===== config.mk =====
export PLATFORM = asap7
export DESIGN_NAME = sram_result_writer
export DESIGN_NICKNAME = d
export VERILOG_FILES = /design/src/rtl/aes_sram_pkg.sv /design/src/rtl/blk_shift_reg.sv /design/src/rtl/sram_result_writer.sv
export SDC_FILE = /design/constraint.sdc
export NUM_CORES = 1
export LEC_CHECK = 0
export BUFFER_PORTS_ARGS = -buffer_cell BUFx2_ASAP7_75t_R
export CAP_MARGIN = 20
export CORE_ASPECT_RATIO = 2
export CORE_UTILIZATION = 56
export CORNER = BC
export DETAILED_ROUTE_END_ITERATION = 10
export PLACE_DENSITY = 0.87
export REMOVE_ABC_BUFFERS = 1
export SLEW_MARGIN = 10
export SYNTH_ARGS = -nofsm -noshare
export SYNTH_HDL_FRONTEND = slang
export SYNTH_SLANG_ARGS = --single-unit

===== constraint.sdc =====
# times in ps, capacitances in fF
create_clock -name clk -period 220 [get_ports clk]
set_input_delay 22 -clock clk [delete_from_list [all_inputs] [get_ports clk]]
set_output_delay 22 -clock clk [all_outputs]
set_load 2 [all_outputs]

===== src/rtl/aes_sram_pkg.sv =====
// Shared types and constants for the AES SRAM write-side controller.
//   wr_state_t  : write FSM states
//   AES_BLOCK_W : width of one AES result block in bits
//   BLOCK_BYTES : bytes per AES block (AES_BLOCK_W / 8)
//   CNT_W       : width of the in-block byte counter
package aes_sram_pkg;

  localparam int AES_BLOCK_W = 128;
  localparam int BLOCK_BYTES = 16;
  localparam int CNT_W       = $clog2(BLOCK_BYTES);

  typedef enum logic [1:0] {
    IDLE     = 2'd0,
    WAIT_BLK = 2'd1,
    WRITE    = 2'd2,
    DONE     = 2'd3
  } wr_state_t;

endpackage


===== src/rtl/blk_shift_reg.sv =====
// 128-bit block register that is loaded in parallel and drained MSB byte first.
//   clk        : system clock, rising edge
//   n_rst      : asynchronous reset, active low
//   load_i     : capture data_i (takes priority over shift_i)
//   shift_i    : shift left by one byte, zero filling the bottom
//   data_i     : block to load
//   byte_out_o : current top byte [127:120]
module blk_shift_reg
  import aes_sram_pkg::*;
(
  input  logic                   clk,
  input  logic                   n_rst,
  input  logic                   load_i,
  input  logic                   shift_i,
  input  logic [AES_BLOCK_W-1:0] data_i,
  output logic [7:0]             byte_out_o
);

  logic [AES_BLOCK_W-1:0] shift_q, shift_d;

  always_comb begin
    shift_d = shift_q;
    if (load_i) begin
      shift_d = data_i;
    end else if (shift_i) begin
      shift_d = {shift_q[AES_BLOCK_W-9:0], 8'h00};
    end
  end

  always_ff @(posedge clk or negedge n_rst) begin
    if (!n_rst) begin
      shift_q <= '0;
    end else begin
      shift_q <= shift_d;
    end
  end

  assign byte_out_o = shift_q[AES_BLOCK_W-1 -: 8];

endmodule


===== src/rtl/sram_result_writer.sv =====
// Write-side SRAM controller for the AES datapath. Takes 128-bit result
// blocks from the AES core and writes them byte by byte to SRAM, starting at
// s_addr and ending with the write to loc (inclusive), then flags done.
//
// Parameters:
//   ADDR_BITS : SRAM address width; addresses wrap modulo 2**ADDR_BITS
//   (bytes per block is BLOCK_BYTES from aes_sram_pkg)
//
// Ports:
//   clk       in  system clock, rising edge
//   n_rst     in  asynchronous reset, active low
//   enable    in  level: high = run, low = abort to IDLE
//   s_addr    in  first write address, sampled when leaving IDLE
//   loc       in  last write address (inclusive), sampled with s_addr
//   blk_valid in  AES core presents a block
//   blk_data  in  result block, byte [127:120] written first
//   blk_ready out writer can take a block this cycle
//   sram_wait in  SRAM stall; current write is held while high
//   w_en      out SRAM write strobe
//   w_addr    out SRAM write address
//   w_data    out SRAM write byte
//   done      out write to loc accepted; held until enable goes low
//   trunc     out loc was reached before the end of a block; valid with done
//   w_par     out even parity of w_data (only with SRAM_WR_PARITY_EN)
//
// Build option: define SRAM_WR_PARITY_EN to add the w_par output.
//
// Handshakes: a block moves on a cycle with blk_valid && blk_ready, and a
// byte write is accepted on a cycle with w_en && !sram_wait. Once raised,
// w_en/w_addr/w_data stay stable until the write is accepted (or the run is
// aborted). All outputs decode from registers only.
module sram_result_writer
  import aes_sram_pkg::*;
#(
  parameter int ADDR_BITS = 8
) (
  input  logic                   clk,
  input  logic                   n_rst,
  input  logic                   enable,
  input  logic [ADDR_BITS-1:0]   s_addr,
  input  logic [ADDR_BITS-1:0]   loc,
  input  logic                   blk_valid,
  input  logic [AES_BLOCK_W-1:0] blk_data,
  output logic                   blk_ready,
  input  logic                   sram_wait,
  output logic                   w_en,
  output logic [ADDR_BITS-1:0]   w_addr,
  output logic [7:0]             w_data,
  output logic                   done,
  output logic                   trunc
`ifdef SRAM_WR_PARITY_EN
  ,
  output logic                   w_par
`endif
);

  localparam logic [CNT_W-1:0] LAST_CNT = CNT_W'(BLOCK_BYTES - 1);

  wr_state_t            state_q, state_d;
  logic [ADDR_BITS-1:0] ptr_q, ptr_d;
  logic [ADDR_BITS-1:0] end_q, end_d;
  logic [CNT_W-1:0]     cnt_q, cnt_d;
  logic                 trunc_q, trunc_d;
  logic                 sr_load, sr_shift;
  logic [7:0]           sr_byte;

  blk_shift_reg u_shift (
    .clk        (clk),
    .n_rst      (n_rst),
    .load_i     (sr_load),
    .shift_i    (sr_shift),
    .data_i     (blk_data),
    .byte_out_o (sr_byte)
  );

  always_comb begin
    state_d  = state_q;
    ptr_d    = ptr_q;
    end_d    = end_q;
    cnt_d    = cnt_q;
    trunc_d  = trunc_q;
    sr_load  = 1'b0;
    sr_shift = 1'b0;

    if (!enable) begin
      // Abort from any state; a partly written block is simply dropped.
      state_d = IDLE;
      trunc_d = 1'b0;
    end else begin
      case (state_q)
        IDLE: begin
          ptr_d   = s_addr;
          end_d   = loc;
          state_d = WAIT_BLK;
        end
        WAIT_BLK: begin
          if (blk_valid) begin
            sr_load = 1'b1;
            cnt_d   = '0;
            state_d = WRITE;
          end
        end
        WRITE: begin
          if (!sram_wait) begin
            sr_shift = 1'b1;
            ptr_d    = ptr_q + 1'b1;
            cnt_d    = cnt_q + 1'b1;
            // The end address wins over the block boundary; any bytes left
            // in the block are dropped and reported through trunc.
            if (ptr_q == end_q) begin
              state_d = DONE;
              trunc_d = (cnt_q != LAST_CNT);
            end else if (cnt_q == LAST_CNT) begin
              state_d = WAIT_BLK;
            end
          end
        end
        DONE: begin
          state_d = DONE;
        end
        default: begin
          state_d = IDLE;
        end
      endcase
    end
  end

  always_ff @(posedge clk or negedge n_rst) begin
    if (!n_rst) begin
      state_q <= IDLE;
      ptr_q   <= '0;
      end_q   <= '0;
      cnt_q   <= '0;
      trunc_q <= 1'b0;
    end else begin
      state_q <= state_d;
      ptr_q   <= ptr_d;
      end_q   <= end_d;
      cnt_q   <= cnt_d;
      trunc_q <= trunc_d;
    end
  end

  assign blk_ready = (state_q == WAIT_BLK);
  assign w_en      = (state_q == WRITE);
  assign w_addr    = ptr_q;
  assign w_data    = sr_byte;
  assign done      = (state_q == DONE);
  assign trunc     = trunc_q;

`ifdef SRAM_WR_PARITY_EN
  // Derived from the same register byte as w_data, so it tracks w_data
  // cycle for cycle and is 0 out of reset.
  assign w_par = ^sr_byte;
`endif

endmodule


Word level (Yosys, flattened, before mapping). Cells that the tools add are included. W data, S select, Z words.

Register bits after elaboration: 151. Logic and storage cells: 54.

$add $sub $neg: 2. Equal/unequal tests: 14. Multiplexer cells: 23. Reductions and logical operators: 9.

Operator list (count): $mux W128 (2); $pmux W8 S2 (1); $mux W1 (10); $mux W2 (5); $reduce_and A3 Y1 (3); $add A8 B1 Y8 const B (1); $eq A8 B8 Y1 (1); $mux W4 (2); $mux W8 (1); $pmux W2 S4 (1); $pmux W4 S2 (1); $ne A2 B2 Y1 const B (3); $ne A3 B3 Y1 const B (2); $reduce_bool A2 Y1 (3); $add A4 B1 Y4 const B (1); $eq A2 B2 Y1 const B (2); $eq A4 B4 Y1 const B (1); $ne A2 B1 Y1 const B (2); $ne A4 B2 Y1 const B (1); $ne A4 B4 Y1 const B (1); $reduce_and A4 Y1 (1); $eq A2 B1 Y1 const B (1); $logic_not A2 Y1 (1); $reduce_and A2 Y1 (1).

Logic depth before layout (Yosys ltp). Gate-level depths: netlist of the first run.

Word-level depth: 6. Mapped depth: 8.

By module. From an unflattened synthesis of the first run, not the netlist that was laid out.

Cell total of the unflattened synthesis: 847. Area total of the unflattened synthesis: 121.656 µm².

Modules (own cells, without submodules): blk_shift_reg (instances 1, cells each 689, area an instance 99.246 µm², sequential area each 48.522 µm²); sram_result_writer (instances 1, cells each 158, area an instance 22.409 µm², sequential area each 8.719 µm²).

Worst setup path after synthesis of the first run. Ideal clock, no wire load.

Kind: reg-to-reg. Start point: reg state_q[0]. End point: reg u_shift.shift_q[32]. Library setup time: 14.7 ps. Arrival time: 166.2 ps. Required time: 205.3 ps. Setup slack: 39.2 ps. Cell stages (with the launch flop): 7. Clock period less this slack: 180.8 ps. Cells stage by stage: DFFASRHQNx1 > INVx1 > AND4x1 > BUFx3 > BUFx2 > AO32x1 > AO21x2.

Longest elaborated chain between the ends: 4.

RTL lines: from (decl) (RTL line sram_result_writer.sv:59) `wr_state_t state_q, state_d;`; from (signal assigned) (RTL line sram_result_writer.sv:136) `state_q <= state_d;`; $eq A2 B1 Y1 / $eq A2 B2 Y1 (equally long branches) (RTL line sram_result_writer.sv:90) `case (state_q)`; $mux W1 (RTL line sram_result_writer.sv:90); $mux W1 (RTL line sram_result_writer.sv:85) `if (!enable) begin`; $mux W128 / $reduce_bool A2 Y1 (equally long branches); to (signal assigned) (RTL line blk_shift_reg.sv:34) `shift_q <= shift_d;`; to (decl) (RTL line blk_shift_reg.sv:19) `logic [AES_BLOCK_W-1:0] shift_q, shift_d;`.

Parallel ways exist; a longest one is shown, timed or not. A chain may end at the register's enable or synchronous reset.

Final worst setup path of the first run.
Start point: reg state_q[1]. End point: reg u_shift.shift_q[15].

Same word-level chain as after synthesis.

==> flow_summary.toml, run 1 <==
[finish]
fillers = 648
final_net_count = 1511
num_antenna_cells = 0
multi_input_area_um2 = 40.15
fin_cells = 1519
drive_gt1_frac = 0.4676
ff_latch_area_um2 = 57.24
layout_commonest_cell = "BUFx2"
area_delta_synth_final_pct = 44.85
final_cell_mix = "BUFx2, DFFASRHQNx1, TIEHIx1"
final_area_um2 = 159.5

[run_status]
violations = "setup timing"
status = "finished with violations"

[worst_setup_path]
cp.buffers_inverters = 3
end_kind = "register"
crit_family = "buffers and inverters"
reg2reg_setup_slack_ps = -2
crit_path_cell_trace = "BUFx3 -> OR4x1 -> AND2x6 -> BUFx6f -> AO221x1 -> BUFx2"
worstPathRequired_ps = 278
arrival_ps = 280
critPathSlowestCell = "DFFASRHQNx1"
crit_start = "state_q[1]"
crit_type = "reg2reg"
worstPathMaxFanout = 23
critPathMaxStageDelay_ps = 58
startpoint_type = "register"
rr_startpoint = "state_q[1]"

[synth]
avgSynthCellArea_um2 = 0.1492
synth-seq-cells = 151
seq_area_frac_synth = 0.5199
netlist_area_um2 = 110.1
yosysUniqueCellTypes = 39
synthArstFlopShare = 1.000
dominantRegCellSynth = "DFFASRHQNx1"
syn_inst = 738
ys_warn_count = 1

[power]
power_mw = 4.749
power_per_cell_area_nw_per_um2 = 29780
ir_worst_vdd_v = 0.01373
p_leak_nw = 75.44

[clock_network]
cts_htree_levels = 4
clock-sinks = 151
insertion_delay_ps = 64
clk_pin_slew_worst_paths_ps = 11
ctsRootBufferMaster = "BUFx4"
clockBufferDepth = 2
cts_tree = "done"
cts_buffers = 17

[placement]
dp.cells = 1156
dp_hpwl_um = 1778
place_area_um2 = 129.5
gp_congestion = 0.5455
portBuffers = 168

[routing]
drt-m2-wl_um = 826
antenna_left = 0
route.m3.wl_um = 1909
viasPerCell = 7.127
m4_length_um = 486
vias = 10830
drt_iter0_drc = 377
routed_wl_um = 3482
wl_per_cell_um = 2.292
drt_pass1_iterations = 7
drc = 0

[floorplan]
core_area_um2 = 194.8
rows = 73
die_area_um2 = 260.1
io-pin-count = 169
start_util = 0.5652
fp.dieW_um = 11.91
die_h_um = 21.83

[global_route]
grtUsageTotal = 0.1410
first_global_vias = 9652
grt_pass1_wl_um = 4677
grt_max_degree = 72
overflow = 0

[worst_hold_path]
worstHoldStart = "blk_data[55]"
hold_path_class = "in2reg"

[timing]
fin_crit_sh = 1.010
fmaxAchievable_mhz = 4501
setup_viol_count_final = 4
fin_crit_ps = 222.2
hold_ws_ps = 2.067
finalWorstSetupSlack_ps = -2.167
fin_skew_ps = 5.421
worstMarginPinSlew_ps = 125.7
hold_violations = 0
slew_violations = 0
relSlewSlack = 0.6073

[flow_run]
maxCapViolCount = 0
-- synthesized netlist by cell type (2+ instances only) --
library cell | instances | area (um2)
AND4x1 | 9 | 0.9185
AO221x1 | 18 | 2.624
OR3x1 | 10 | 0.8748
AND5x1 | 10 | 1.166
XNOR2x2 | 8 | 1.283
AO21x1 | 91 | 7.961
OAI21x1 | 5 | 0.5832
AO32x1 | 96 | 11.20
BUFx3 | 7 | 0.6124
DFFASRHQNx1 | 151 | 57.24
AO21x2 | 39 | 3.980
BUFx2 | 51 | 3.718
OR4x1 | 4 | 0.4082
BUFx4f | 4 | 0.4666
BUFx12f | 2 | 0.5249
BUFx6f | 9 | 1.312
AND2x2 | 22 | 1.925
INVx1 | 134 | 5.861
AO22x1 | 4 | 0.5249
AND3x1 | 9 | 0.7873
OA211x2 | 2 | 0.2333
NOR2x1 | 20 | 1.750
AOI21x1 | 11 | 1.283
AOI22x1 | 3 | 0.4374
NAND2x1 | 3 | 0.2624
OAI22x1 | 2 | 0.2916
AOI211x1 | 2 | 0.3499
-- layout make-up --
| cell class | instances | area share |
|---|---|---|
| repair buffers | 527 | 0.2490 |
| flip-flops and latches | 151 | 0.3589 |
| clock inverters | 5 | 0.002377 |
| well taps | 146 | 0.02670 |
| tie cells | 151 | 0.04142 |
| inverters | 137 | 0.03831 |
| clock buffers | 25 | 0.03108 |
| multi-input cells | 376 | 0.2518 |
| repair inverters | 1 | 0.0003657 |
-- state kept, by name, indices dropped and copies added (netlist names) --
register and cells:
state_q 2, u_shift.shift_q 128, end_q 8, w_addr 8, trunc 1, cnt_q 4
-- power breakdown --
group	total [mW]	switching (mW)	internal (mW)
registers	1.99	0.268	1.72
clock network	1.04	0.401	0.640
logic	1.72	0.836	0.887
-- worst min-delay path, cell delays in order --
cell and delay (ps):
BUFx2 11, BUFx2 12, BUFx2 12, AO221x1 18
-- path summary, 6_finish.rpt --
path,endpoint,depth (start not counted)
min in group asynchronous,u_shift.shift_q[9],4
hold / removal,u_shift.shift_q[55],4
setup / recovery,u_shift.shift_q[15],6
hold reg to reg,cnt_q[3],1
max in group asynchronous,u_shift.shift_q[34],4
setup reg to reg,u_shift.shift_q[15],6
-- metrics by stage --
stage                     TNS (ps)  worst slack, ps    util
after floorplan             -21296           -168.0       -
after global placement           0            18.88  0.6649
after detailed placement         0            17.97  0.6649
after CTS                        0           0.9289  0.7820
after global routing        -45.84           -4.337  0.8188
final                       -2.849           -2.167  0.8188
-- routing by layer --
layer	vias up	track usage	share of wire
M7	-	0	0.0014
M4	239	0.03987	0.14
M6	2	0	0
M2	5498	0.2758	0.24
M3	1377	0.3156	0.55
M1	3708	-	-
M5	2	0.05390	0.073
-- cells by family after synthesis --
group | count (synthesis) | share of synthesized area
buffers and inverters | 210 | 0.1155
other | 1 | 0.0003973
xor gates and xnor gates | 8 | 0.01165
AOI/OAI and AO/OA | 276 | 0.2727
DFF | 151 | 0.5199
and+or+nand+nor | 92 | 0.07986
-- what timing repair did --
item / 4_1_cts / 5_1_grt
pin swaps: 1 / 0
gates resized for setup: 1 / 8
setup buffers: 1 / 6
hold endpoints to repair: 172 / 44
hold buffers: 238 / 86
endpoints found under the setup margin: 1 / 6
cloned: 0 / 2
No activity file was read; power rests on OpenSTA's default activity.
==> run 2: changes to the inputs <==
Settings changed: CORE_UTILIZATION 56 to 58, CTS_CLUSTER_DIAMETER set to 50, PLACE_DENSITY 0.87 to 0.89.
Clock period 220 ps to 280 ps, I/O delays scaled along.
==> run 2 against run 1 <==
Against the previous run:
- the run now ends clean
- clock skew down 0.094 ps
- first-iteration DRC count up 3.7%
- non-clock buffer count down 128
- final area down 6.4%
- flip-flop and latch count unchanged
- cell count down 8.6%
- via count down 9.4%
==> flow_summary.toml, run 2 (synthesis gave the netlist of run 1 again) <==
[power]
seqPwrFrac = 0.434
power_mw = 3.572
power.switching_mw = 1.133
power.internal_mw = 2.439
p_leak_nw = 68.04
p_clk_frac = 0.229
sw_frac_of_total = 0.3173
power_per_cell_area_nw_per_um2 = 23940
ir_worst_vdd_v = 0.01115
p_comb_frac = 0.337

[floorplan]
rows = 71
start_util = 0.5941
core_area_um2 = 185.3
io-pin-count = 169
fp.dieW_um = 11.74
die_area_um2 = 252.3
die_h_um = 21.48

[worst_setup_path]
crit_family = "buffers and inverters"
critPathMaxStageDelay_ps = 54
arrival_ps = 227
critPathSlowestCell = "DFFASRHQNx1"
cp.buffers_inverters = 3
reg2reg_setup_slack_ps = 47
crit_path_cell_trace = "INVx4 -> NAND2x2 -> INVx3 -> BUFx2"
worstPathMaxFanout = 20
crit_type = "reg2out"
worstPathRequired_ps = 252
startpoint_type = "register"
end_kind = "primary output"

[clock_network]
insertion_delay_ps = 64
ctsRootBufferMaster = "BUFx4"
clockBufferDepth = 2
cts_buffers = 17
cts_tree = "done"
clock-sinks = 151
cts_htree_levels = 4
clk_pin_slew_worst_paths_ps = 14

[global_route]
overflow = 0
first_global_vias = 9314
grtUsageTotal = 0.1436
grt_max_degree = 106
grt_pass1_wl_um = 4609

[finish]
regMostFlops = "u_shift.shift_q"
area_delta_synth_final_pct = 35.54
drive_gt1_frac = 0.4125
num_antenna_cells = 0
final_net_count = 1382
largest_reg_flops = 128
final_cell_mix = "BUFx2, DFFASRHQNx1, TIEHIx1"
layout_commonest_cell = "BUFx2"

[timing]
fmaxAchievable_mhz = 3923
slew_violations = 0
fin_crit_ps = 254.9
worstMarginPinSlew_ps = 148.9
relSlewSlack = 0.5346
hold_violations = 0
fin_skew_ps = 5.327
finalWorstSetupSlack_ps = 25.12
setup_viol_count_final = 0
rsz0062_at_grt = "no"
fin_crit_sh = 0.9103

[worst_hold_path]
hold_path_class = "in2reg"

[routing]
drc = 0
drt_iter0_drc = 391
wl_per_cell_um = 2.171
vias = 9808
drt_pass1_iterations = 4
antenna_left = 0
viasPerCell = 7.066
routed_wl_um = 3014

[placement]
gp_congestion = 0.5629
dp_hpwl_um = 1742
portBuffers = 168
dp_slack_ps = 43.79

[run_status]
status = "finished, final reports clean"

[flow_run]
maxCapViolCount = 0
## run 2: worst min-delay path: stages
cell    delay (ps)
BUFx2           10
BUFx2           12
AO32x1          13
AO21x1          13
## run 2: final timing paths
path,from,to,cells past startpoint
setup reg to reg,state_q[0],u_shift.shift_q[37],4
hold reg to reg,cnt_q[3],cnt_q[3],1
min in group asynchronous,n_rst,u_shift.shift_q[1],4
setup / recovery,state_q[1],w_en,4
max in group asynchronous,n_rst,cnt_q[0],4
hold / removal,blk_data[104],u_shift.shift_q[104],4
## run 2: routing by layer
metal | vias to the layer above | track usage | wire (um)
M7 | - | 0 | 0
M5 | 0 | 0.05671 | 162
M1 | 3452 | - | -
M3 | 1091 | 0.3253 | 1670
M6 | 0 | 0 | 0
M2 | 5115 | 0.2792 | 779
M4 | 150 | 0.03709 | 401
## run 2: timing repair
item	in CTS	in global routing
endpoints found under the setup margin	0	1
setup buffers	0	2
gates resized for setup	0	0
hold buffers	204	13
hold endpoints to repair	184	23
## run 2: power by group through the flow
stage | sequential [mW] | combinational, mW | clock (mW)
CTS | 1.54 | 1.16 | 0.817
finish | 1.55 | 1.20 | 0.818
global route | 1.57 | 1.25 | 0.843
floorplan | 1.54 | 0.872 | 0
detailed placement | 1.56 | 1.07 | 0
global placement | 1.55 | 1.06 | 0
## run 2: through the flow
step	hold slack, ps	cells	instance area (um2)	setup TNS (ps)	utilization
3_3_place_gp	42.05	1137	127.9	0	0.6900
2_1_floorplan	11.10	815	110.0	-13366	-
3_5_place_dp	42.98	1137	127.9	0	0.6900
4_1_cts	0.02551	1373	148.1	0	0.7993
6_report	1.643	1388	149.2	0	0.8053
5_1_grt	0.07667	1388	149.2	0	0.8053
## run 2: final cells by class
| class | instances | area [um2] |
|---|---|---|
| clock buffers | 24 | 4.680 |
| clock inverters | 8 | 0.6998 |
| fillers | 659 | 36.07 |
| inverters | 137 | 6.094 |
| multi-input cells | 376 | 40.11 |
| flip-flops and latches | 151 | 57.24 |
| well taps | 142 | 4.141 |
| tie cells | 151 | 6.605 |
| repair buffers | 399 | 29.66 |
==> run 3: changes to the inputs <==
Settings changed: BUFFER_PORTS_ARGS -buffer_cell BUFx2_ASAP7_75t_R to -buffer_cell BUFx3_ASAP7_75t_R, RECOVER_POWER set to 50.
==> run 3 against run 2 <==
Against the previous run:
- flip-flop and latch count is the same
- worst setup slack worse by 20 ps
- combinational power grew 5%
- wire length up 5.4%
==> flow_summary.toml, run 3 (synthesis gave the netlist of run 1 again) <==
[run_status]
status = "finished, final reports clean"

[routing]
drc = 0
drt_iter0_drc = 366
antenna_left = 0
vias = 10140
routed_wl_um = 3177
drt_pass1_iterations = 4
wl_per_cell_um = 2.214
viasPerCell = 7.066

[clock_network]
cts_htree_levels = 4
cts_resized = 0
insertion_delay_ps = 64
cts_tree = "done"
ctsRootBufferMaster = "BUFx4"
clock-sinks = 151
cts_setup_buffers = 0
clockBufferDepth = 2
clk_pin_slew_worst_paths_ps = 13
cts_hold_buf = 235
cts_buffers = 17

[worst_hold_path]
hold_path_class = "in2reg"

[worst_setup_path]
end_kind = "primary output"
arrival_ps = 247
critPathMaxStageDelay_ps = 68
worstPathRequired_ps = 252
reg2reg_setup_slack_ps = 27
critPathSlowestCell = "DFFASRHQNx1"
crit_family = "buffers and inverters"
startpoint_type = "register"
worstPathMaxFanout = 20
cp.buffers_inverters = 3
crit_path_cell_trace = "INVx4 -> NAND2x2 -> INVx3 -> BUFx3"
crit_type = "reg2out"

[placement]
portBuffers = 168
gp_congestion = 0.5645
dp_hpwl_um = 1720

[global_route]
grt_pass1_wl_um = 4795
grt_max_degree = 130
overflow = 0
first_global_vias = 9569
grtUsageTotal = 0.1501

[floorplan]
fp.dieW_um = 11.74
rows = 71
start_util = 0.5941
die_h_um = 21.48
io-pin-count = 169
die_area_um2 = 252.3
core_area_um2 = 185.3

[flow_run]
maxCapViolCount = 0

[power]
power_per_cell_area_nw_per_um2 = 23490
p_leak_nw = 73.04
ir_worst_vdd_v = 0.008941

[finish]
drive_gt1_frac = 0.4339
final_core_util = 0.8348
final_net_count = 1429
fillers = 652
layout_commonest_cell = "BUFx2"
largest_reg_flops = 128
regMostFlops = "u_shift.shift_q"
final_cell_mix = "BUFx2, BUFx3, DFFASRHQNx1, TIEHIx1, INVx1"
area_delta_synth_final_pct = 40.50
num_antenna_cells = 0

[timing]
tns_ps = 0
fin_crit_sh = 0.9818
fin_skew_ps = 5.158
worstMarginPinSlew_ps = 188.8
setup_viol_count_final = 0
relSlewSlack = 0.4100
hold_violations = 0
rsz0062_at_grt = "no"
fmaxAchievable_mhz = 3638
slew_violations = 0
fin_crit_ps = 274.9
[run 3: cell count changes in the layout (fill, tap and decap cells not counted), sizes merged]
cell / previous run / this run
BUF: 423 / 473
INV: 145 / 142
[run 3: worst paths after layout]
kind                       cells after the start                    to    startpoint
max                                            4                  w_en    state_q[1]
min                                            4   u_shift.shift_q[42]  blk_data[42]
max reg2reg                                    5  u_shift.shift_q[115]    state_q[0]
min reg2reg                                    1              cnt_q[3]      cnt_q[3]
max in group asynchronous                      4  u_shift.shift_q[123]         n_rst
min in group asynchronous                      3   u_shift.shift_q[95]         n_rst
[run 3: area by class of cell]
| class | count | area (um2) | share of cell area |
|---|---|---|---|
| multi-input combinational | 376 | 40.11 | 0.2593 |
| sequential | 151 | 57.24 | 0.3701 |
| tie | 151 | 6.605 | 0.04270 |
| inverter | 137 | 6.094 | 0.03940 |
| tap | 142 | 4.141 | 0.02677 |
| clock buffer | 27 | 4.943 | 0.03195 |
| timing repair buffer | 446 | 35.17 | 0.2274 |
| clock inverter | 5 | 0.3791 | 0.002451 |
[run 3: power by group]
group	internal, mW	switching, mW
clock network	0.492	0.318
registers	1.35	0.209
logic	0.650	0.614
total	2.49	1.14
[run 3: through the flow]
| step | std cells | hold WS [ps] | cell area, um2 | worst slack [ps] | power, mW |
|---|---|---|---|---|---|
| 3_3_place_gp | 1138 | 41.86 | 130.3 | 52.01 | 2.648 |
| 4_1_cts | 1405 | -11.00 | 152.7 | 13.01 | 3.570 |
| 2_1_floorplan | 815 | 11.10 | 110.0 | -108.0 | 2.408 |
| 5_1_grt | 1435 | 0.05090 | 154.7 | 0.05521 | 3.717 |
| 6_report | 1435 | 1.123 | 154.7 | 5.108 | 3.633 |
| 3_5_place_dp | 1138 | 42.07 | 130.3 | 48.91 | 2.670 |
[run 3: routing by layer]
metal	GRT usage	routed length, um	vias to the layer above
M5	0.06296	182	0
M2	0.2879	770	5163
M4	0.03997	450	181
M6	0	0	0
M1	-	-	3546
M3	0.3398	1774	1249
M7	0	0	-
[run 3: worst register-to-register path: stages (launching register included)]
cell and delay [ps]:
DFFASRHQNx1 59, INVx1 26, AND4x2 31, BUFx6f 40
AO32x1 68, AO21x2 14
